<file path="src/rtl/pw_bit_rx_if.sv">
// Output stream bundle of the pulse-width bit receiver: word data, frame-last
// flag and the valid/ready handshake. The receiver drives it as master.
interface pw_bit_rx_if #(
  parameter int DATA_WIDTH = 32
);
  logic [DATA_WIDTH-1:0] m_data;
  logic                  m_last;
  logic                  m_valid;
  logic                  m_ready;

  modport master (output m_data, m_last, m_valid, input m_ready);
  modport slave  (input  m_data, m_last, m_valid, output m_ready);
endinterface

</file>
<file path="src/rtl/pw_bit_rx.sv">
// pw_bit_rx: pulse-width bit receiver. Decodes high-pulse-width coded bits
// (short high = 0, long high = 1, long low = frame end) into words that are
// queued in a small show-ahead FIFO with a frame-last flag.
// Optional build macro PW_BIT_RX_DEGLITCH_EN inserts a 3-tap majority filter
// after the synchronizer (pin-to-FSM latency 4 instead of 2 cycles).
module pw_bit_rx #(
  parameter int DATA_WIDTH = 32,
  parameter int CNT_WIDTH  = 16,
  parameter int FIFO_DEPTH = 4
) (
  input  logic                 aclk,
  input  logic                 areset,
  input  logic                 rxd,
  input  logic [CNT_WIDTH-1:0] cfg_thresh,
  input  logic [CNT_WIDTH-1:0] cfg_min_high,
  input  logic [CNT_WIDTH-1:0] cfg_idle,
  input  logic [5:0]           cfg_nbits,
  pw_bit_rx_if.master          m_axis,
  output logic                 err_pulse,
  output logic                 err_frame,
  output logic                 err_overflow,
  output logic                 busy
);

  localparam logic [1:0] S_IDLE  = 2'd0;
  localparam logic [1:0] S_HIGH  = 2'd1;
  localparam logic [1:0] S_LOW   = 2'd2;
  localparam logic [1:0] S_DRAIN = 2'd3;
  localparam int AW = $clog2(FIFO_DEPTH);

  function automatic logic [CNT_WIDTH-1:0] sat_inc(input logic [CNT_WIDTH-1:0] v);
    return (&v) ? v : v + 1'b1;
  endfunction

  // ---------------- input conditioning ----------------
  logic sync1_q, sync2_q, line, line_d_q, rise, fall;

  // Two-flop synchronizer for the asynchronous pin
  always_ff @(posedge aclk or posedge areset) begin
    if (areset) begin
      sync1_q <= 1'b0;
      sync2_q <= 1'b0;
    end else begin
      sync1_q <= rxd;
      sync2_q <= sync1_q;
    end
  end

`ifdef PW_BIT_RX_DEGLITCH_EN
  logic tap1_q, tap2_q, filt_q;
  // Majority of three consecutive samples removes isolated 1-cycle spikes
  always_ff @(posedge aclk or posedge areset) begin
    if (areset) begin
      tap1_q <= 1'b0;
      tap2_q <= 1'b0;
      filt_q <= 1'b0;
    end else begin
      tap1_q <= sync2_q;
      tap2_q <= tap1_q;
      filt_q <= (sync2_q & tap1_q) | (sync2_q & tap2_q) | (tap1_q & tap2_q);
    end
  end
  assign line = filt_q;
`else
  assign line = sync2_q;
`endif

  // Delayed copy of the conditioned line for edge detection
  always_ff @(posedge aclk or posedge areset) begin
    if (areset) line_d_q <= 1'b0;
    else        line_d_q <= line;
  end

  assign rise = line & ~line_d_q;
  assign fall = ~line & line_d_q;

  // ---------------- decoder FSM ----------------
  logic [1:0]            state_q, state_d;
  logic [CNT_WIDTH-1:0]  hcnt_q, hcnt_d, lcnt_q, lcnt_d;
  logic [CNT_WIDTH-1:0]  thr_q, thr_d, minh_q, minh_d, idle_q, idle_d;
  logic [6:0]            nbits_q, nbits_d, bitcnt_q, bitcnt_d, nbits_eff;
  logic [DATA_WIDTH-1:0] shift_q, shift_d, stage_q, stage_d, new_shift;
  logic                  stage_vld_q, stage_vld_d;
  logic                  err_pulse_q, err_pulse_d, err_frame_q, err_frame_d;
  logic                  frame_end, push, push_last;

  // 0 or an oversize request selects the full word width
  assign nbits_eff = (cfg_nbits == 6'd0 || int'(cfg_nbits) > DATA_WIDTH)
                     ? 7'(DATA_WIDTH) : {1'b0, cfg_nbits};
  assign new_shift = {shift_q[DATA_WIDTH-2:0], (hcnt_q >= thr_q)};

  // Next-state logic: pulse measurement, bit assembly and word staging
  always_comb begin
    state_d     = state_q;
    hcnt_d      = hcnt_q;
    lcnt_d      = lcnt_q;
    thr_d       = thr_q;
    minh_d      = minh_q;
    idle_d      = idle_q;
    nbits_d     = nbits_q;
    bitcnt_d    = bitcnt_q;
    shift_d     = shift_q;
    stage_d     = stage_q;
    stage_vld_d = stage_vld_q;
    err_pulse_d = 1'b0;
    err_frame_d = 1'b0;
    frame_end   = 1'b0;
    push        = 1'b0;
    push_last   = 1'b0;
    case (state_q)
      S_IDLE: begin
        if (rise) begin
          state_d  = S_HIGH;
          hcnt_d   = CNT_WIDTH'(1);
          bitcnt_d = '0;
          shift_d  = '0;
          thr_d    = cfg_thresh;
          minh_d   = cfg_min_high;
          idle_d   = cfg_idle;
          nbits_d  = nbits_eff;
        end
      end
      S_HIGH: begin
        if (fall) begin
          lcnt_d = CNT_WIDTH'(1);
          if (hcnt_q < minh_q) begin
            err_pulse_d = 1'b1;
            state_d     = S_DRAIN;
          end else begin
            state_d = S_LOW;
            if (bitcnt_q + 7'd1 == nbits_q) begin
              // Previous staged word is not the frame's last; new word replaces it
              push        = stage_vld_q;
              stage_d     = new_shift;
              stage_vld_d = 1'b1;
              bitcnt_d    = '0;
              shift_d     = '0;
            end else begin
              shift_d  = new_shift;
              bitcnt_d = bitcnt_q + 7'd1;
            end
          end
        end else if (hcnt_q >= idle_q) begin
          err_pulse_d = 1'b1;
          state_d     = S_DRAIN;
          lcnt_d      = '0;
        end else begin
          hcnt_d = sat_inc(hcnt_q);
        end
      end
      S_LOW: begin
        if (rise) begin
          state_d = S_HIGH;
          hcnt_d  = CNT_WIDTH'(1);
        end else if (lcnt_q >= idle_q) begin
          frame_end = 1'b1;
        end else begin
          lcnt_d = sat_inc(lcnt_q);
        end
      end
      default: begin // S_DRAIN: need an unbroken low stretch
        if (line)                  lcnt_d    = '0;
        else if (lcnt_q >= idle_q) frame_end = 1'b1;
        else                       lcnt_d    = sat_inc(lcnt_q);
      end
    endcase
    if (frame_end) begin
      state_d     = S_IDLE;
      push        = stage_vld_q;
      push_last   = 1'b1;
      stage_vld_d = 1'b0;
      err_frame_d = (bitcnt_q != 7'd0);
      bitcnt_d    = '0;
    end
  end

  // FSM and datapath registers
  always_ff @(posedge aclk or posedge areset) begin
    if (areset) begin
      state_q     <= S_IDLE;
      hcnt_q      <= '0;
      lcnt_q      <= '0;
      thr_q       <= '0;
      minh_q      <= '0;
      idle_q      <= '0;
      nbits_q     <= '0;
      bitcnt_q    <= '0;
      shift_q     <= '0;
      stage_q     <= '0;
      stage_vld_q <= 1'b0;
      err_pulse_q <= 1'b0;
      err_frame_q <= 1'b0;
    end else begin
      state_q     <= state_d;
      hcnt_q      <= hcnt_d;
      lcnt_q      <= lcnt_d;
      thr_q       <= thr_d;
      minh_q      <= minh_d;
      idle_q      <= idle_d;
      nbits_q     <= nbits_d;
      bitcnt_q    <= bitcnt_d;
      shift_q     <= shift_d;
      stage_q     <= stage_d;
      stage_vld_q <= stage_vld_d;
      err_pulse_q <= err_pulse_d;
      err_frame_q <= err_frame_d;
    end
  end

  // ---------------- output FIFO ----------------
  logic [DATA_WIDTH:0] mem_q [FIFO_DEPTH];
  logic [AW-1:0]       wr_ptr_q, rd_ptr_q;
  logic [AW:0]         count_q, count_d;
  logic                fifo_valid, fifo_full, pop, push_ok, ovf, err_ovf_q;

  assign fifo_valid = (count_q != '0);
  assign fifo_full  = (count_q == (AW+1)'(FIFO_DEPTH));
  assign pop        = fifo_valid & m_axis.m_ready;
  assign push_ok    = push & (~fifo_full | pop);
  assign ovf        = push & fifo_full & ~pop;

  // Occupancy bookkeeping
  always_comb begin
    count_d = count_q;
    if (push_ok && !pop)      count_d = count_q + 1'b1;
    else if (!push_ok && pop) count_d = count_q - 1'b1;
  end

  // Pointers, occupancy and overflow pulse
  always_ff @(posedge aclk or posedge areset) begin
    if (areset) begin
      wr_ptr_q  <= '0;
      rd_ptr_q  <= '0;
      count_q   <= '0;
      err_ovf_q <= 1'b0;
    end else begin
      if (push_ok) wr_ptr_q <= wr_ptr_q + 1'b1;
      if (pop)     rd_ptr_q <= rd_ptr_q + 1'b1;
      count_q   <= count_d;
      err_ovf_q <= ovf;
    end
  end

  // Storage array; contents are only meaningful while counted as occupied
  always_ff @(posedge aclk) begin
    if (push_ok) mem_q[wr_ptr_q] <= {push_last, (push_last ? stage_q : stage_q)};
  end

  assign m_axis.m_valid = fifo_valid;
  assign m_axis.m_data  = fifo_valid ? mem_q[rd_ptr_q][DATA_WIDTH-1:0] : '0;
  assign m_axis.m_last  = fifo_valid ? mem_q[rd_ptr_q][DATA_WIDTH] : 1'b0;
  assign err_pulse      = err_pulse_q;
  assign err_frame      = err_frame_q;
  assign err_overflow   = err_ovf_q;
  assign busy           = (state_q != S_IDLE) | stage_vld_q;

endmodule
</file>
<file path="src/flat_wrapper.sv">
// flat-port wrapper written by rule: the top's interface ports become plain ports
module pw_bit_rx_flat 
#(
  parameter int DATA_WIDTH = 32,
  parameter int CNT_WIDTH  = 16,
  parameter int FIFO_DEPTH = 4
)
  (aclk, areset, rxd, cfg_thresh, cfg_min_high, cfg_idle, cfg_nbits, err_pulse, err_frame, err_overflow, busy, m_axis_m_data, m_axis_m_last, m_axis_m_valid, m_axis_m_ready);
  pw_bit_rx_if #(.DATA_WIDTH(DATA_WIDTH)) m_axis_i ();
  input  logic aclk;
  input  logic areset;
  input  logic rxd;
  input  logic [CNT_WIDTH-1:0] cfg_thresh;
  input  logic [CNT_WIDTH-1:0] cfg_min_high;
  input  logic [CNT_WIDTH-1:0] cfg_idle;
  input  logic [5:0] cfg_nbits;
  output logic err_pulse;
  output logic err_frame;
  output logic err_overflow;
  output logic busy;
  output wire logic [$bits(m_axis_i.m_data)-1:0] m_axis_m_data;
  output wire logic [$bits(m_axis_i.m_last)-1:0] m_axis_m_last;
  output wire logic [$bits(m_axis_i.m_valid)-1:0] m_axis_m_valid;
  input wire logic [$bits(m_axis_i.m_ready)-1:0] m_axis_m_ready;
  assign m_axis_m_data = m_axis_i.m_data;
  assign m_axis_m_last = m_axis_i.m_last;
  assign m_axis_m_valid = m_axis_i.m_valid;
  assign m_axis_i.m_ready = m_axis_m_ready;
  pw_bit_rx #(.DATA_WIDTH(DATA_WIDTH), .CNT_WIDTH(CNT_WIDTH), .FIFO_DEPTH(FIFO_DEPTH)) u_core (.aclk(aclk), .areset(areset), .rxd(rxd), .cfg_thresh(cfg_thresh), .cfg_min_high(cfg_min_high), .cfg_idle(cfg_idle), .cfg_nbits(cfg_nbits), .m_axis(m_axis_i), .err_pulse(err_pulse), .err_frame(err_frame), .err_overflow(err_overflow), .busy(busy));
endmodule
</file>
<file path="config.mk">
export PLATFORM = ihp-sg13g2
export DESIGN_NAME = pw_bit_rx_flat
export DESIGN_NICKNAME = d
export VERILOG_FILES = /design/src/rtl/pw_bit_rx_if.sv /design/src/rtl/pw_bit_rx.sv /design/src/flat_wrapper.sv
export SDC_FILE = /design/constraint.sdc
export NUM_CORES = 1
export LEC_CHECK = 0
export BUFFER_PORTS_ARGS = -buffer_cell sg13g2_buf_4
export CAP_MARGIN = 25
export CELL_PAD_IN_SITES_DETAIL_PLACEMENT = 1
export CELL_PAD_IN_SITES_GLOBAL_PLACEMENT = 1
export CORE_MARGIN = 25
export CORE_UTILIZATION = 50
export DETAILED_ROUTE_END_ITERATION = 10
export HOLD_SLACK_MARGIN = 0.1
export MAX_ROUTING_LAYER = Metal4
export PLACE_DENSITY_LB_ADDON = 0.1
export SLEW_MARGIN = 20
export SYNTH_ARGS = -nofsm -noshare
export SYNTH_HDL_FRONTEND = slang
export SYNTH_SLANG_ARGS = --single-unit
export TNS_END_PERCENT = 20
</file>
<file path="constraint.sdc">
create_clock -name aclk -period 5.2 [get_ports aclk]
set_input_delay 1.04 -clock aclk [delete_from_list [all_inputs] [get_ports aclk]]
set_output_delay 1.04 -clock aclk [all_outputs]
set_load 0.005 [all_outputs]
</file>
; After elaboration in Yosys (flattened, before gate mapping)
; Memory sizes are Yosys's and may differ from the RTL's.
; Cells that the tools add are included.
[op_classes]
add_sub_neg = 7
n_lt_le_gt_ge = 5
n_eq_ne = 19
mux = 56
bitwise_logic = 14
reduce_logical = 30
[ops]
columns = op, n
row1 = $mux W16, 10
row2 = $mux W31, 4
row3 = $pmux W31 S2, 1
row4 = $ge A16 B16 Y1, 3
row5 = $pmux W16 S3, 1
row6 = $mux W7, 5
row7 = $add A16 B1 Y16 const B, 2
row8 = $mux W32, 1
row9 = $pmux W16 S2, 1
row10 = $reduce_and A16 Y1, 2
row11 = $mux W1, 23
row12 = $lt A16 B16 Y1, 1
row13 = $reduce_and A4 Y1, 4
row14 = $pmux W7 S2, 1
row15 = $reduce_bool A2 Y1, 7
row16 = $ne A3 B1 Y1 const B, 4
row17 = $ne A2 B2 Y1 const B, 5
row18 = $reduce_bool A3 Y1, 3
row19 = $mux W2, 4
row20 = $ne A2 B1 Y1 const B, 4
row21 = $add A7 B1 Y7 const B, 1
row22 = $eq A7 B7 Y1, 1
row23 = $reduce_bool A7 Y1, 1
row24 = $and A1 B1 Y1, 6
row25 = other kinds (24), 36
[totals]
ff_bits = 173
ram_bits = 132
inputBits = 58
out_inout_bits = 38
memories = 1
[mem_list]
columns = name, words, width, rd, rd_ports_with_merged_regs, wr, line_no
row1 = u_core.mem_q, 4, 33, 1, 0, 1, pw_bit_rx.sv:211  ; logic [DATA_WIDTH:0] mem_q [FIFO_DEPTH];

; Depth between registers and ports, before layout
[logic_depth]
ltp_word = 12
mapped_depth = 14
mapped_depth_nobuf = 9

; Worst setup path after synthesis
; No wires, ideal clock.
[synth_timing]
path_type = flip-flop to output port
from = register u_core.rd_ptr_q[0]
to = output m_axis_m_data[10]
t_arrival_ns = 1.146
slack_ns = 3.014
stages_incl_launch_ff = 5
path_buffers = 2
cell_sequence = dfrbpq_1 buf_1 buf_1 mux4_1 nor2b_1
[synth_between]
elab_chain_len = 2
[synth_lines]
columns = element, line_no
row1 = from (decl), pw_bit_rx.sv:212  ; logic [AW-1:0] wr_ptr_q, rd_ptr_q;
row2 = from (signal assigned), pw_bit_rx.sv:238  ; if (pop) rd_ptr_q <= rd_ptr_q + 1'b1;
row3 = $mem_v2 Z4 W33, --
row4 = $mux W32, pw_bit_rx.sv:250  ; assign m_axis.m_data = fifo_valid ? mem_q[rd_ptr_q][DATA_WIDTH-1:0] : '0;
row5 = to (decl), flat_wrapper.sv:21  ; output wire logic [$bits(m_axis_i.m_data)-1:0] m_axis_m_data;
; No other way between the ends.

; Worst setup path in the final report
[layout_timing]
from = register u_core.bitcnt_q[1]
to = memory u_core.mem_q[2][26] (netlist name)
[layout_between]
elab_chain_len = 10
[layout_lines]
columns = element, line_no
row1 = from (decl), pw_bit_rx.sv:81  ; logic [6:0] nbits_q, nbits_d, bitcnt_q, bitcnt_d, nbits_eff;
row2 = from (signal assigned), pw_bit_rx.sv:201  ; bitcnt_q <= bitcnt_d;
row3 = $add A7 B1 Y7, pw_bit_rx.sv:131  ; if (bitcnt_q + 7'd1 == nbits_q) begin
row4 = $eq A7 B7 Y1, pw_bit_rx.sv:131
row5 = $mux W1, pw_bit_rx.sv:131
row6 = $mux W1, pw_bit_rx.sv:126  ; if (hcnt_q < minh_q) begin
row7 = $mux W1, pw_bit_rx.sv:124  ; if (fall) begin
row8 = $mux W1, pw_bit_rx.sv:110  ; case (state_q)
row9 = $mux W1, pw_bit_rx.sv:167  ; if (frame_end) begin
row10 = $and A1 B1 Y1, pw_bit_rx.sv:219  ; assign push_ok = push & (~fifo_full | pop);
row11 = $mux W1 (2 in series), pw_bit_rx.sv:246  ; if (push_ok) mem_q[wr_ptr_q] <= {push_last, (push_last ? stage_q : stage_q)};
row12 = to (decl), pw_bit_rx.sv:211
; No other way between the ends.

==> impl_metrics.csv <==
group,metric,value,unit
yosys,post_synth_main_area_contributors,"sg13g2_dfrbpq_1 55%, sg13g2_mux2_1 14%, sg13g2_mux4_1 4.7%",
die,n_tap_cell,0,
sta,slew_viols_final,0,
route,first_iter_violations,392,
setup_path,setup.worst_path.start_class,"flop",
clock_tree,clock_sinks,304,
grt,pin_count_of_the_biggest_net_entering_global_routing,9,
final_layout,final_non_filler_cells,1608,
placed_design,post-dp-hpwl,36700,µm
die,num_rows,61,
sta,layout_min_cycle_time,3040,ps
sta,setup_viol,0,
clock_tree,clock_tree_from_tritoncts,"done",
die,initial_utilization,50.6,%
sta,max_slew_margin,72.5,%
setup_path,crit_path_cell_chain,"nand4_1 > nor2_2 > o21ai_1 > a221oi_1 > nand4_1 > nand3_1 > and2_1 > nand4_1 > buf_1 > buf_1 > mux2_1",
sta,setup_ws,2160,ps
clock_tree,cts.root.buffer_cell,"sg13g2_buf_8",
pwr,pwr_density_cell,192,mW/mm²
sta,rsz0062_at_grt,"no",
final_layout,area_delta_synth_final,15.4,%
placed_design,post_dp_cell_area,0.0292,mm²
die,die_width,283,µm
setup_path,critical_path.max_fanout,8,
setup_path,data_arrival_critical_path,3230,ps
route,vias,10000,
clock_tree,clock_tree.buffer_depth,3,
yosys,synth_top_cell_by_area,"sg13g2_dfrbpq_1",
setup_path,cp_top_family,"simple AND/OR/NAND/NOR gates",
sta,fin_worst_hold_slack,213,ps
sta,tightest_slew,689,ps
yosys,yosysWarnings,1,
placed_design,detailedPlace.worstSlack,2110,ps
yosys,mappedNetlistArea,0.0270,mm²
route,detail_route.drc_violations,0,
clock_tree,clock_latency,320,ps
die,pin_count,96,
grt,globalRoute.totalOverflow,0,
final_layout,num_antenna_cells,0,
grt,via_count_of_the_first_global_routing_pass,11100,
yosys,most_instantiated_library_cell_after_synthesis,"sg13g2_dfrbpq_1",
run_status,outcome,"complete, no violations",
setup_path,crit_required,5390,ps
route,finalWirelength,48300,µm
placed_design,number_of_placed_instances_taps_included,1559,
sta,timing.final.hold_violations,0,
final_layout,post-route-util,58.4,%
route,vias_per_cell,6.23,
final_layout,final_design_area_no_fill,0.0312,mm²
sta,skew,12.7,ps
clock_tree,clkTransAtPathRegs,30,ps
min_path,hold_class,"reg2reg",
final_layout,share_of_final_layout_standard_cells_stronger_than_drive_strength_1,9.08,%
setup_path,timing.critical_path.to_type,"flop",
die,design.die.area,0.0798,mm²
clock_tree,post_cts_setup_buffer_count,0,
sta,drv_fanout,0,
pwr,worst_ir_drop_vdd,4460,µV
setup_path,worst_path_most_repeated_cell,"sg13g2_nand4_1",
die,die-height,283,µm
clock_tree,post_cts_hold_fix_bufs,0,
die,coreArea,0.0535,mm²
grt,grt_first_pass_wirelength,76100,µm
placed_design,gp_congestion,0.606,
clock_tree,tritoncts.num_buffers,47,
yosys,postSynthRegisterBits,304,
yosys,post_synth.cell_area_avg,20.4,µm²
sta,timing.setup.tns,0,ps
placed_design,port_buffers,95,
grt,grt_util_all_layers,10.9,%
yosys,post_synth_num_cell_types,33,
setup_path,cpPeakStageDelay,590,ps
yosys,synth_top_cells_by_count,"304 x sg13g2_dfrbpq_1, 203 x sg13g2_mux2_1, 120 x sg13g2_nand2_1, 114 x sg13g2_o21ai_1, 78 x sg13g2_buf_1",
yosys,synth_largest_type_area_fraction,55.1,%
route,first_pass_iters,4,
final_layout,final_net_count,1666,
sta,max_freq,0.329,GHz
setup_path,crit_slowest_cell,"sg13g2_nand4_1",
run,cap_violations,0,
sta,final.period_utilization,58.4,%
yosys,yosys_most_used_dff,"sg13g2_dfrbpq_1",
route,antenna_left,0,
route,wire_per_inst,30.1,µm
clock_tree,post_cts.resized_instances,0,
pwr,power.static_leakage,1460,nW
setup_path,critPathKind,"reg2reg",
setup_path,path_buf_inv,2,
yosys,sequential_cell_area_fraction_in_the_yosys_report,55.1,%
clock_tree,cts_htree_levels,3,
pwr,total_design_power,6.00,mW
yosys,synthesis.instances,1325,
grt,antenna_violations_before_repair,0,
==> state kept, by name, indices dropped and copies added (netlist names) <==
register,cells
u_core.rd_ptr_q,2
u_core.lcnt_q,16
u_core.thr_q,16
u_core.err_pulse,1
u_core.mem_q,132
u_core.shift_q,31
u_core.nbits_q,6
u_core.idle_q,16
u_core.err_frame,1
u_core.minh_q,16
u_core.state_q,2
u_core.bitcnt_q,7
u_core.line,1
u_core.stage_vld_q,1
u_core.count_q,3
u_core.stage_q,32
u_core.hcnt_q,16
u_core.wr_ptr_q,2
u_core.line_d_q,1
u_core.err_overflow,1
u_core.sync1_q,1
==> worst paths after layout <==
kind	end	depth (start not counted)	startpoint	slack [ps]
setup / recovery	u_core.mem_q[2][26]	11	u_core.bitcnt_q[1]	2160
hold / removal	u_core.line	0	u_core.sync1_q	210
setup reg to reg	u_core.mem_q[2][26]	11	u_core.bitcnt_q[1]	2160
hold reg to reg	u_core.line	0	u_core.sync1_q	210
max in group asynchronous	u_core.sync1_q	7	areset	3030
min in group asynchronous	u_core.idle_q[2]	3	areset	1160
==> cell type report <==
class	instances	area, µm²
fill	3154	22300
sequential	304	14900
timing repair buffer	203	2160
tie	132	958
multi-input combinational	864	10900
clock buffer	49	2030
inverter	56	305
==> layer usage <==
layer	routed length (µm)	share of wire [%]	vias up	GRT usage, %
Metal1	-	-	5344	-
Metal4	453	0.94	0	0.0213
Metal5	0	0	-	-
Metal3	21300	44	72	12.6
Metal2	26600	55	4597	19.6
==> layout by cell type (no fill, tap or decap) <==
cell             netlist  layout
sg13g2_buf_16          0      40
sg13g2_a21oi_1        36      36
sg13g2_nor2b_1        72      72
sg13g2_buf_8          11       9
sg13g2_tiehi           1     132
sg13g2_nor2_2          1       1
sg13g2_a221oi_1       22      22
sg13g2_nand2b_1       53      53
sg13g2_nand2_1       120     120
sg13g2_and3_1          3       3
sg13g2_xnor2_1        14      14
sg13g2_or4_1           5       5
sg13g2_nor3_2          1       1
sg13g2_buf_4           8      95
sg13g2_a21o_1         21      21
sg13g2_or2_1           2       2
sg13g2_and4_1          5       5
sg13g2_a22oi_1         8       8
sg13g2_and2_1         14      14
sg13g2_o21ai_1       114     114
sg13g2_nor2_1         37      37
sg13g2_nand4_1        21      21
sg13g2_dfrbpq_1      304     304
sg13g2_nand3b_1        6       6
sg13g2_mux2_1        203     203
sg13g2_inv_1          56      56
sg13g2_xor2_1          7       7
sg13g2_nor3_1         21      21
sg13g2_or3_1           6       6
sg13g2_mux4_1         33      33
sg13g2_nor4_1         13      13
sg13g2_buf_1          78     108
sg13g2_nand3_1        26      26
==> worst register-to-register path: cells and delay by family (launching register included) <==
| family | cells | stage delay [ps] |
|---|---|---|
| AOI/OAI and AO/OA | 2 | 340 |
| muxes | 1 | 180 |
| DFF | 1 | 250 |
| and+or+nand+nor | 6 | 1590 |
| buffers and inverters | 2 | 550 |
==> where the power goes <==
group	total (mW)	switching, mW	internal, mW
Clock	1.91	0.671	1.24
Combinational	0.720	0.296	0.424
Sequential	3.37	0.0727	3.29
Total	6.00	1.04	4.96
==> cell families (layout without fill, tap and decap cells) <==
logic type | after synthesis | count (layout) | synth area share [%]
xor+xnor | 21 | 21 | 1.13
mux | 236 | 236 | 18.3
buf+inv | 156 | 308 | 4.71
simple gates | 406 | 406 | 13.2
compound gates | 201 | 201 | 7.52
other cells | 1 | 132 | 0.0268
flops | 304 | 304 | 55.1
Power figures use the tool's default switching activity.
